[src/rtl/wisc_alu_pkg.sv]
// Shared definitions for the WISC ALU and its multiply sequencer.
//   WISC_WIDTH : datapath width of the ALU (16)
//   ALU_*      : Alu_Ctrl opcodes understood by the ALU
//   SEQ_*      : multiply sequencer state encoding
package wisc_alu_pkg;

   localparam int WISC_WIDTH = 16;

   localparam logic [3:0] ALU_ADD  = 4'b0000;
   localparam logic [3:0] ALU_SUB  = 4'b0001;
   localparam logic [3:0] ALU_NAND = 4'b0100;
   localparam logic [3:0] ALU_XOR  = 4'b1000;
   localparam logic [3:0] ALU_SLL  = 4'b1100;
   localparam logic [3:0] ALU_SRL  = 4'b1110;
   localparam logic [3:0] ALU_SRA  = 4'b1111;

   localparam logic [1:0] SEQ_IDLE = 2'd0;
   localparam logic [1:0] SEQ_ADD  = 2'd1;
   localparam logic [1:0] SEQ_SHF  = 2'd2;
   localparam logic [1:0] SEQ_DONE = 2'd3;

endpackage

[src/rtl/alu_mul_seq_alu_port_mux.sv]
// Combinational 2:1 select of the ALU request {a, b, ctrl}.
//   ex_a/ex_b/ex_ctrl    : request from the EX stage
//   seq_a/seq_b/seq_ctrl : request from the multiply sequencer
//   sel_seq              : 1 selects the sequencer (it owns the ALU)
//   alu_a/alu_b/alu_ctrl : drive the ALU A, B and Alu_Ctrl ports
module alu_mul_seq_alu_port_mux
   import wisc_alu_pkg::*;
#(
   parameter int WIDTH = WISC_WIDTH
) (
   input  logic [WIDTH-1:0] ex_a,
   input  logic [WIDTH-1:0] ex_b,
   input  logic [3:0]       ex_ctrl,
   input  logic [WIDTH-1:0] seq_a,
   input  logic [WIDTH-1:0] seq_b,
   input  logic [3:0]       seq_ctrl,
   input  logic             sel_seq,
   output logic [WIDTH-1:0] alu_a,
   output logic [WIDTH-1:0] alu_b,
   output logic [3:0]       alu_ctrl
);

   always_comb begin
      if (sel_seq) begin
         alu_a    = seq_a;
         alu_b    = seq_b;
         alu_ctrl = seq_ctrl;
      end else begin
         alu_a    = ex_a;
         alu_b    = ex_b;
         alu_ctrl = ex_ctrl;
      end
   end

endmodule

[src/rtl/alu_mul_seq.sv]
// Multiply sequencer and ALU-port arbiter for the 16-bit WISC ALU.
// Runs unsigned 16x16 multiplies (low 16 bits kept) as shift-and-add passes
// through the shared ALU; otherwise passes the EX request straight through.
//   clk, rst_n          : clock, synchronous active-low reset
//   start, mul_a, mul_b : multiply request and operands (taken in IDLE only)
//   busy, done          : sequencer active / one-cycle completion pulse
//   product, mul_z/n    : registered result and its zero / sign flags
//   ex_a/ex_b/ex_ctrl   : EX-stage ALU request; ex_flag_we its flag write
//   ex_stall            : EX must hold while the sequencer owns the ALU
//   alu_a/alu_b/ctrl    : to the ALU; alu_result from the ALU
//   flag_we             : flag write enable, suppressed while stalled
//
// state | meaning
// IDLE  | ALU follows EX; waiting for start
// ADD   | acc <= acc + multiplicand through the ALU
// SHF   | multiplicand <<= 1 through the ALU, multiplier >>= 1
// DONE  | product valid, done pulse; ALU already back with EX
module alu_mul_seq
   import wisc_alu_pkg::*;
#(
   parameter int WIDTH      = WISC_WIDTH,   // only 16 is supported
   parameter bit EARLY_EXIT = 1'b1
) (
   input  logic             clk,
   input  logic             rst_n,
   input  logic             start,
   input  logic [WIDTH-1:0] mul_a,
   input  logic [WIDTH-1:0] mul_b,
   output logic             busy,
   output logic             done,
   output logic [WIDTH-1:0] product,
   output logic             mul_z,
   output logic             mul_n,
   input  logic [WIDTH-1:0] ex_a,
   input  logic [WIDTH-1:0] ex_b,
   input  logic [3:0]       ex_ctrl,
   input  logic             ex_flag_we,
   output logic             ex_stall,
   output logic [WIDTH-1:0] alu_a,
   output logic [WIDTH-1:0] alu_b,
   output logic [3:0]       alu_ctrl,
   input  logic [WIDTH-1:0] alu_result,
   output logic             flag_we
);

   logic [1:0]       state_q, state_d;
   logic [WIDTH-1:0] acc_q, acc_d;
   logic [WIDTH-1:0] mc_q, mc_d;
   logic [WIDTH-1:0] mp_q, mp_d;
   logic [4:0]       cnt_q, cnt_d;
   logic [WIDTH-1:0] product_q, product_d;
   logic             mul_z_q, mul_z_d;
   logic             mul_n_q, mul_n_d;

   logic [WIDTH-1:0] seq_a, seq_b;
   logic [3:0]       seq_ctrl;
   logic [WIDTH-1:0] nmp;

   always_comb begin
      state_d   = state_q;
      acc_d     = acc_q;
      mc_d      = mc_q;
      mp_d      = mp_q;
      cnt_d     = cnt_q;
      product_d = product_q;
      mul_z_d   = mul_z_q;
      mul_n_d   = mul_n_q;
      seq_a     = '0;
      seq_b     = '0;
      seq_ctrl  = ALU_ADD;
      nmp       = mp_q >> 1;

      case (state_q)
         SEQ_IDLE: begin
            if (start) begin
               acc_d = '0;
               mc_d  = mul_a;
               mp_d  = mul_b;
               cnt_d = '0;
               if (EARLY_EXIT) begin
                  if (mul_b == '0)   state_d = SEQ_DONE;
                  else if (mul_b[0]) state_d = SEQ_ADD;
                  else               state_d = SEQ_SHF;
               end else begin
                  state_d = SEQ_ADD;
               end
            end
         end
         SEQ_ADD: begin
            seq_ctrl = ALU_ADD;
            seq_a    = acc_q;
            // Early-exit mode only enters ADD when mp[0] is set; the fixed-pass
            // mode visits ADD every bit and must add zero for clear bits.
            seq_b    = (EARLY_EXIT || mp_q[0]) ? mc_q : '0;
            acc_d    = alu_result;
            state_d  = SEQ_SHF;
         end
         SEQ_SHF: begin
            seq_ctrl = ALU_SLL;
            seq_a    = mc_q;
            seq_b    = 16'h0001;
            mc_d     = alu_result;
            mp_d     = nmp;
            cnt_d    = cnt_q + 5'd1;
            if (EARLY_EXIT) begin
               if (nmp == '0)   state_d = SEQ_DONE;
               else if (nmp[0]) state_d = SEQ_ADD;
               else             state_d = SEQ_SHF;
            end else begin
               state_d = (cnt_q == 5'd15) ? SEQ_DONE : SEQ_ADD;
            end
         end
         SEQ_DONE: begin
            state_d = SEQ_IDLE;
         end
         default: begin
            state_d = SEQ_IDLE;
         end
      endcase

      // DONE is only ever entered from IDLE or SHF, so this fires once per
      // multiply and the result is already visible while done is high.
      if (state_d == SEQ_DONE && state_q != SEQ_DONE) begin
         product_d = acc_d;
         mul_z_d   = (acc_d == '0);
         mul_n_d   = acc_d[WIDTH-1];
      end
   end

   always_ff @(posedge clk) begin
      if (!rst_n) begin
         state_q   <= SEQ_IDLE;
         acc_q     <= '0;
         mc_q      <= '0;
         mp_q      <= '0;
         cnt_q     <= '0;
         product_q <= '0;
         mul_z_q   <= 1'b1;
         mul_n_q   <= 1'b0;
      end else begin
         state_q   <= state_d;
         acc_q     <= acc_d;
         mc_q      <= mc_d;
         mp_q      <= mp_d;
         cnt_q     <= cnt_d;
         product_q <= product_d;
         mul_z_q   <= mul_z_d;
         mul_n_q   <= mul_n_d;
      end
   end

   assign busy     = (state_q != SEQ_IDLE);
   assign done     = (state_q == SEQ_DONE);
   assign ex_stall = (state_q == SEQ_ADD) || (state_q == SEQ_SHF);
   assign flag_we  = ex_flag_we & ~ex_stall;
   assign product  = product_q;
   assign mul_z    = mul_z_q;
   assign mul_n    = mul_n_q;

   alu_mul_seq_alu_port_mux #(.WIDTH(WIDTH)) u_port_mux (
      .ex_a     (ex_a),
      .ex_b     (ex_b),
      .ex_ctrl  (ex_ctrl),
      .seq_a    (seq_a),
      .seq_b    (seq_b),
      .seq_ctrl (seq_ctrl),
      .sel_seq  (ex_stall),
      .alu_a    (alu_a),
      .alu_b    (alu_b),
      .alu_ctrl (alu_ctrl)
   );

endmodule

[config.mk]
export PLATFORM = ihp-sg13g2
export DESIGN_NAME = alu_mul_seq
export DESIGN_NICKNAME = d
export VERILOG_FILES = /design/src/rtl/wisc_alu_pkg.sv /design/src/rtl/alu_mul_seq_alu_port_mux.sv /design/src/rtl/alu_mul_seq.sv
export SDC_FILE = /design/constraint.sdc
export NUM_CORES = 1
export LEC_CHECK = 0
export BUFFER_PORTS_ARGS = -buffer_cell sg13g2_buf_4
export CAP_MARGIN = 20
export CORE_ASPECT_RATIO = 0.6
export CORE_MARGIN = 20
export CORE_UTILIZATION = 50
export DETAILED_ROUTE_END_ITERATION = 12
export HOLD_SLACK_MARGIN = 0.08
export PLACE_DENSITY = 0.87
export SKIP_LAST_GASP = 1
export SLEW_MARGIN = 30
export SYNTH_ARGS = -nofsm -noshare
export SYNTH_HDL_FRONTEND = slang
export SYNTH_SLANG_ARGS = --single-unit
[constraint.sdc]
create_clock -name clk -period 1.7 [get_ports clk]
set_input_delay 0.085 -clock clk [delete_from_list [all_inputs] [get_ports clk]]
set_output_delay 0.085 -clock clk [all_outputs]
set_load 0.05 [all_outputs]
=== Yosys cells after proc, flatten, opt, wreduce, memory -nomap -nowiden ===
Index checks and enable logic that the tools add are counted.
W data, S select, Z words.

* Reduce and logical (&&, ||, !) cells: 9
* Mux-type cells: 18
* Bitwise operators: 2
* Eq/ne operators: 6

{| class="wikitable"
|+ Operators with widths
! cell !! count
|-
| $pmux W16 S2 || 5
|-
| $mux W16 || 5
|-
| $logic_not A16 Y1 || 3
|-
| $mux W2 || 5
|-
| $mux W4 || 2
|-
| $pmux W2 S4 || 1
|-
| $eq A2 B2 Y1 const B || 3
|-
| $ne A2 B2 Y1 const B || 2
|-
| $reduce_bool A2 Y1 || 2
|-
| $eq A2 B1 Y1 const B || 1
|-
| $logic_not A2 Y1 || 1
|-
| $reduce_and A2 Y1 || 1
|-
| $and A1 B1 Y1 || 1
|-
| $logic_and A1 B1 Y1 || 1
|-
| $logic_or A1 B1 Y1 || 1
|-
| $not A1 Y1 || 1
|}

* Register bits after elaboration: 68
* Logic and storage cells: 42
* Output and inout bits: 58
* Input bits: 88

=== Depth between registers and ports, before layout ===
Gate-level depths: netlist (run 1).

* Word-level depth: 6
* Gate-level depth with buffers: 9

=== By module ===
From an unflattened synthesis (run 1), not the netlist that was laid out.

* Cell total of the unflattened synthesis: 473
* Area, all modules: 7316.2 sq um

{| class="wikitable"
|+ By module, submodules not included
! module !! cells each !! area an instance (sq um) !! sequential area each (sq um) !! instances
|-
| alu_mul_seq || 433 || 6470.7 || 3233.3 || 1
|-
| alu_mul_seq_alu_port_mux || 40 || 845.5 || 0.0 || 1
|}

=== Least setup slack after synthesis (run 1) ===
OpenSTA, ideal clock, no wires.

* Kind: reg2out
* Start point: register state_q[1]
* End point: output alu_a[10]
* Stages on the path, launching flop included: 7
* Arrival time: 1.090 ns
* Path slack: 0.525 ns
* Cell sequence: dfrbpq_1 -> buf_8 -> buf_2 -> buf_1 -> mux2_1 -> nor2_1 -> a21oi_1

* Longest elaborated chain between the ends: 3
* Elaborated cells on any way between the ends: 5
* Classes of those cells: 2 x eq/ne; 2 x mux; 1 x reduce/logical

{| class="wikitable"
|+ Ends and longest elaborated chain
! element !! RTL line !! text
|-
| from (decl) || alu_mul_seq.sv:46 || <nowiki>logic [1:0] state_q, state_d;</nowiki>
|-
| from (signal assigned) || alu_mul_seq.sv:141 || <nowiki>state_q <= state_d;</nowiki>
|-
| $eq A2 B2 Y1 or $eq A2 B1 Y1 (tied branches) || alu_mul_seq.sv:73, alu_mul_seq.sv:154 ||
|-
| $pmux W16 S2 or $logic_or A1 B1 Y1 (tied branches) || alu_mul_seq.sv:73, alu_mul_seq.sv:154 ||
|-
| $mux W16 * || alu_mul_seq_alu_port_mux.sv:24 || <nowiki>if (sel_seq) begin</nowiki>
|-
| to (decl) || alu_mul_seq.sv:39 || <nowiki>output logic [WIDTH-1:0] alu_a,</nowiki>
|}

Every way passes the cells marked *; elsewhere a longest branch is shown, timed or not.

=== Worst setup path in the final report (run 1) ===
* Start point: register state_q[1]
* End point: register mc_q[0]

* Longest elaborated chain between the ends: 3
* Elaborated cells on any way between the ends: 6
* Classes of those cells: 2 x eq/ne; 1 x mux; 3 x reduce/logical

{| class="wikitable"
|+ Ends and longest elaborated chain
! element !! RTL line !! text
|-
| $eq A2 B2 Y1 or $logic_not A2 Y1 (tied branches) || alu_mul_seq.sv:73 || <nowiki>case (state_q)</nowiki>
|-
| $reduce_bool A2 Y1 (no line) or $ne A2 B2 Y1 (tied branches) || -- ||
|-
| $reduce_and A2 Y1 (no line) || -- ||
|-
| to (signal assigned) || alu_mul_seq.sv:143 || <nowiki>mc_q <= mc_d;</nowiki>
|-
| to (decl) || alu_mul_seq.sv:48 || <nowiki>logic [WIDTH-1:0] mc_q, mc_d;</nowiki>
|}

Several ways; a longest one is shown, not always the timed one.
A chain may end at the register's enable or synchronous reset.

==> impl_metrics.json, run 1 <==
{
  "multi_input_area_um2": 3814,
  "numCtsBuffers": 17,
  "port_buffers": 145,
  "worst_setup_path_start_kind": "flop",
  "fin_crit_sh_pct": 94.80,
  "pre_cts_ws_ps": 241.8,
  "seqCellArea_um2": 3235,
  "cts_tree": "built",
  "cts_max_level": 4,
  "reg2reg_from": "state_q[1]$_SDFF_PN0_",
  "r2r_end": "mc_q[0]$_SDFFE_PN0P_",
  "diodes": 0,
  "drtIter0Drc": 355,
  "fin_ws_ps": 88.40,
  "route.metal3.wl_um": 9601,
  "yosysWarnings": 1,
  "whs_endpoint": "mp_q[4]$_SDFFE_PN0P_",
  "clk_path_buf_depth": 2,
  "drc": 0,
  "cts.sinks": 66,
  "violations": "max-fanout violations",
  "syn-cell-area_um2": 7698,
  "p_int_w": 0.004210,
  "die_h_um": 136.1,
  "pwr-share-seq_pct": 40.9,
  "switching_share_pct": 24.45,
  "worstSetupPathType": "reg -> reg",
  "max-cap-violations": 0,
  "place_area_um2": 10230,
  "slew_headroom_pct": 87.81,
  "layout.nets": 913,
  "clkTransAtPathRegs_ps": 30,
  "worstPathArrival_ps": 1780,
  "period_needed_ps": 1612,
  "start_util_pct": 53.09,
  "rsz0062_at_grt": "yes",
  "routed.top_layer": "Metal4",
  "fill_cells": 580,
  "status": "finished with violations",
  "drv_fanout": 1,
  "synth_seq_cells": 66,
  "synth_comb_area_leader": "simple AND/OR/NAND/NOR gates",
  "grt_max_degree": 17,
  "total_power_w": 0.005573,
  "clkPwrFrac_pct": 36.1,
  "die_area_um2": 27250,
  "cp-end-kind": "flop",
  "drtPass1Iterations": 4,
  "avgViaCountPerCell": 5.582,
  "ys_seq_area_share_pct": 42.01,
  "io_pins": 146,
  "drt_wl_total_um": 21980,
  "tap_cells": 0,
  "ant_nets": 0,
  "fmax_ghz": 0.6205,
  "final_common_cell": "buf_4",
  "irDropWorstVdd_mv": 7.874,
  "core_area_um2": 14500,
  "min_path_cells": 5,
  "required_ps": 1860,
  "die_w_um": 200.2,
  "leakage_nw": 275.0,
  "synth_compound_area_share_pct": 20.11,
  "dp_hpwl_um": 17000,
  "insertion_delay_ps": 300,
  "final_core_util_pct": 81.87,
  "drive_gt1_share_pct": 23.78,
  "setup_viol": 0,
  "final_cell_area_um2": 11870,
  "grt_first_pass_wirelength_um": 33200,
  "route.metal4.wl_um": 713,
  "switchingPower_w": 0.001362,
  "syn2layout_area_growth_pct": 54.21,
  "synth_cell_types": 25,
  "vias": 4672,
  "hold_violations": 0,
  "grt_pass1_vias": 4764,
  "critPathMaxFanout": 8,
  "synthesis.instances": 529,
  "synthXorXnorAreaFrac_pct": 0,
  "drt-metal2-wl_um": 11670,
  "mostFrequentLayoutCells": "buf_4 (146), a21oi_1 (86), nand2_1 (78), nor2_1 (71), tiehi (66)",
  "grt_overflow": 0,
  "wl_per_cell_um": 26.26,
  "power_density_nw_per_um2": 469.4,
  "min_path_type": "in -> reg",
  "fp-row-count": 24,
  "worst_r2r_path_depth": 9,
  "muxShareOfSynthArea_pct": 7.307,
  "r2r_slack_ps": 90,
  "antenna_found_initial": 0,
  "slew_violations": 0,
  "yosys.area_share.simple_pct": 22.11,
  "hold_path.startpoint": "mul_b[4]",
  "ctsRootBufferMaster": "buf_8",
  "clock_skew_ps": 9.368,
  "grt_usage_pct": 10.80,
  "postSynthAreaPerCell_um2": 14.55,
  "tightest_slew_ps": 305.6,
  "gp_congestion": 0.5908,
  "combinationalPowerShare_pct": 23.0
}
-- flip-flops by register name, indices dropped and copies added (netlist names) --
name,flops
acc_q,16
mc_q,16
product,16
mp_q,15
mul_z,1
state_q,2
-- worst max-delay path, cell delays in order, from the launching register on --
cell and delay [ps]:
dfrbpq_1 220, buf_2 150, nand2_2 120, buf_1 170, buf_2 150, nand2_1 60
a21oi_1 80, dlygate4sd3_1 400, a21oi_1 90, nor2_1 60
-- cell families after synthesis --
kind of cell | count (synthesis)
muxes | 31
other | 1
DFF | 66
AOI/OAI and AO/OA | 155
buffers and inverters | 69
and+or+nand+nor | 207
-- power groups by stage --
stage / combinational (W) / clock (W) / sequential, W
2_1_floorplan: 0.000753 / 0 / 0.00228
3_3_place_gp: 0.00112 / 0 / 0.00229
3_5_place_dp: 0.00115 / 0 / 0.00229
4_1_cts: 0.00126 / 0.00203 / 0.00228
5_1_grt: 0.00137 / 0.00210 / 0.00228
6_report: 0.00128 / 0.00201 / 0.00228
-- synth_stat cells (all sizes together) --
library cell	count	area (um2)
a21oi	101	997.9
nand2	79	577.0
nor2	72	526.2
dfrbpq	66	3233
buf	44	497.1
a22oi	34	368.9
mux2	31	562.5
inv	25	147.0
o21ai	20	181.4
or2	18	163.3
nand2b	17	154.2
and2	6	54.43
nand4	6	65.32
nor4	6	130.6
nor3	2	18.14
or3	1	12.70
tiehi	1	7.258
-- worst max path at each step --
| stage | startpoint | to | slack [ps] | depth (start not counted) |
|---|---|---|---|---|
| finish | state_q[1]$_SDFF_PN0_ | mc_q[0]$_SDFFE_PN0P_ | 90 | 9 |
| detailed placement | mp_q[12]$_SDFFE_PN0P_ | product[15]$_SDFFE_PN0P_ | 240 | 7 |
| CTS | state_q[1]$_SDFF_PN0_ | alu_a[13] | 40 | 8 |
| floorplan | state_q[1]$_SDFF_PN0_ | alu_a[10] | 520 | 6 |
| global placement | mul_b[11] | product[11]$_SDFFE_PN0P_ | 350 | 8 |
| global route | state_q[1]$_SDFF_PN0_ | mc_q[0]$_SDFFE_PN0P_ | -20 | 9 |
-- stage by stage --
step | instances | TNS, ps | hold WS (ps)
after floorplan | 594 | 0 | 171.5
after global placement | 757 | 0 | 262.4
after detailed placement | 757 | 0 | 267.6
after CTS | 836 | 0 | 82.79
after global routing | 837 | -15.16 | 85.39
final | 837 | 0 | 99.80
-- layout make-up --
type	count	area share, %
Clock inverter	14	0.6419
Sequential cell	66	27.25
Tie cell	66	4.035
Timing Repair Buffer	256	28.40
Multi-Input combinational cell	393	32.13
Clock buffer	17	6.312
Inverter	25	1.238
-- metal layers --
layer | vias to the layer above | global-route usage (%)
Metal1 | 2386 | -
Metal4 | 0 | 0.08449
Metal2 | 2148 | 27.44
Metal3 | 138 | 17.00
Metal5 | - | 0
-- what timing repair did --
| item | 4_1_cts | 5_1_grt |
|---|---|---|
| setup buffers | 0 | 1 |
| hold buffers | 48 | 0 |
| pin swaps | 0 | 1 |
| gates cloned | 0 | 0 |
| hold endpoints to repair | 42 | 0 |
| gates resized for setup | 4 | 8 |
| endpoints found under the setup margin | 6 | 10 |
Power figures use the tool's default switching activity.
==> run 2, diff against run 1 <==
--- a/config.mk
+++ b/config.mk
@@ -8,11 +8,11 @@
 export BUFFER_PORTS_ARGS = -buffer_cell sg13g2_buf_4
 export CAP_MARGIN = 20
 export CORE_ASPECT_RATIO = 0.6
-export CORE_MARGIN = 20
+export CORE_MARGIN = 24
 export CORE_UTILIZATION = 50
 export DETAILED_ROUTE_END_ITERATION = 12
 export HOLD_SLACK_MARGIN = 0.08
-export PLACE_DENSITY = 0.87
+export PLACE_DENSITY = 0.78
 export SKIP_LAST_GASP = 1
 export SLEW_MARGIN = 30
 export SYNTH_ARGS = -nofsm -noshare
==> run 2 against run 1 <==
Against the previous run:
- the flow still finishes with violations (max-fanout violations)
- highest routed layer unchanged
- clock skew hardly changed
- routed wire length is 2.7% higher
- global-route usage is 0.78 points lower
- critical path depth is 2 lower
- cell count stayed put
- critical path type is now reg -> out
- clock power hardly changed
- largest power group unchanged
==> impl_metrics.json, run 2 (synthesized netlist as in run 1, its figures left out) <==
{
  "clkTransAtPathRegs_ps": 30,
  "cts_tree": "built",
  "cts_setup_buffers": 0,
  "final_common_cell": "buf_4",
  "min_path_type": "in -> reg",
  "setup_viol": 0,
  "fin_cells": 837,
  "place_area_um2": 10260,
  "clk_path_buf_depth": 2,
  "slew_headroom_pct": 86.86,
  "worst_r2r_path_depth": 8,
  "drc": 0,
  "status": "finished with violations",
  "cts.sinks": 66,
  "ctsRootBufferMaster": "buf_8",
  "cp-end-kind": "output pin",
  "max-cap-violations": 0,
  "diodes": 0,
  "critPathMaxFanout": 8,
  "grt_pass1_vias": 4926,
  "total_power_w": 0.005581,
  "die_w_um": 208.2,
  "grt_first_pass_wirelength_um": 34320,
  "io_pins": 146,
  "grt_overflow": 0,
  "syn2layout_area_growth_pct": 53.92,
  "gp_congestion": 0.5708,
  "power_density_nw_per_um2": 471.0,
  "insertion_delay_ps": 300,
  "core_area_um2": 14500,
  "fp-row-count": 24,
  "rsz0062_at_grt": "yes",
  "dp.cells": 760,
  "drt_wl_total_um": 22570,
  "final_cell_area_um2": 11850,
  "period_needed_ps": 1627,
  "vias": 4732,
  "avgViaCountPerCell": 5.654,
  "irDropWorstVdd_mv": 12.84,
  "tightest_slew_ps": 329.4,
  "final_core_util_pct": 81.72,
  "slew_violations": 0,
  "layout.nets": 913,
  "endpoint": "alu_a[10]",
  "die_h_um": 144.1,
  "mostFrequentLayoutCells": "buf_4 (146), a21oi_1 (86), nand2_1 (78), nor2_1 (71), tiehi (66)",
  "violations": "max-fanout violations",
  "cts_max_level": 4,
  "dp_hpwl_um": 18030,
  "tap_cells": 0,
  "worst_setup_path_start_kind": "flop",
  "die_area_um2": 30000,
  "critPathLaunch": "state_q[0]$_SDFF_PN0_",
  "grt_usage_pct": 10.03,
  "drive_gt1_share_pct": 23.54,
  "worstPathArrival_ps": 1540,
  "hold_violations": 0,
  "r2r_end": "mc_q[10]$_SDFFE_PN0P_",
  "drv_fanout": 1,
  "numCtsBuffers": 17,
  "clock_skew_ps": 8.925,
  "ant_nets": 0,
  "wl_per_cell_um": 26.97,
  "reg2reg_from": "state_q[1]$_SDFF_PN0_",
  "grt_max_degree": 17,
  "leakage_nw": 281.7,
  "drtPass1Iterations": 5,
  "port_buffers": 145,
  "fmax_ghz": 0.6146,
  "antenna_found_initial": 0,
  "required_ps": 1620,
  "start_util_pct": 53.09,
  "fin_crit_sh_pct": 95.72,
  "worstSetupPathType": "reg -> out",
  "r2r_slack_ps": 90,
  "drtIter0Drc": 362
}
-- run 2: cell count changes in the layout (fill, tap and decap cells not counted) --
| cell | previous run | this run |
|---|---|---|
| buf_2 | 10 | 8 |
| dlygate4sd3_1 | 48 | 46 |
| buf_1 | 52 | 56 |
-- run 2: report_power, final --
part           internal [W]  switching, W  total (W)
combinational      0.000549      0.000729    0.00128
clock               0.00143      0.000595    0.00203
sequential          0.00222     0.0000546    0.00228
total               0.00420       0.00138    0.00558
-- run 2: layer usage --
metal,vias to the layer above,wire (um),global-route usage (%)
Metal1,2381,-,-
Metal2,2168,11330,24.23
Metal5,-,0,0
Metal3,183,10190,16.23
Metal4,0,1056,0.4157
-- run 2: repair_timing --
action                                  4_1_cts  5_1_grt
endpoints found under the setup margin        7       20
hold buffers                                 46        0
gates resized for setup                       3        5
cloned                                        0        0
hold endpoints to repair                     38        0
-- run 2: how the worst min path moves through the flow --
stage / to / startpoint / cells past startpoint / slack [ps]
floorplan: state_q[1]$_SDFF_PN0_ / rst_n / 1 / 170
global placement: state_q[1]$_SDFF_PN0_ / rst_n / 2 / 250
detailed placement: state_q[1]$_SDFF_PN0_ / rst_n / 2 / 260
CTS: mc_q[0]$_SDFFE_PN0P_ / mul_a[0] / 5 / 80
global route: mc_q[0]$_SDFFE_PN0P_ / mul_a[0] / 5 / 100
finish: mc_q[0]$_SDFFE_PN0P_ / mul_a[0] / 5 / 100
-- run 2: layout make-up --
type                       instances  area, um2
tie                               66      479.0
inverter                          25      147.0
fill                             554       2651
multi-input combinational        393       3814
sequential                        66       3235
timing repair buffer             256       3349
clock buffer                      17      749.3
clock inverter                    14      76.20
-- run 2: through the flow --
step,hold slack [ps],setup TNS [ps],setup WS (ps)
5_1_grt,99.28,-48.01,-48.01
3_5_place_dp,256.2,0,211.5
3_3_place_gp,254.6,0,301.3
2_1_floorplan,171.5,0,524.8
6_report,97.15,0,72.81
4_1_cts,80.58,0,5.227
-- run 2: critical path, cell delays in order, from the launching register on --
cell and delay [ps]:
dfrbpq_1 250, buf_2 160, buf_1 150, buf_1 170, buf_1 190, nor2_1 70
a21oi_1 100, buf_4 160
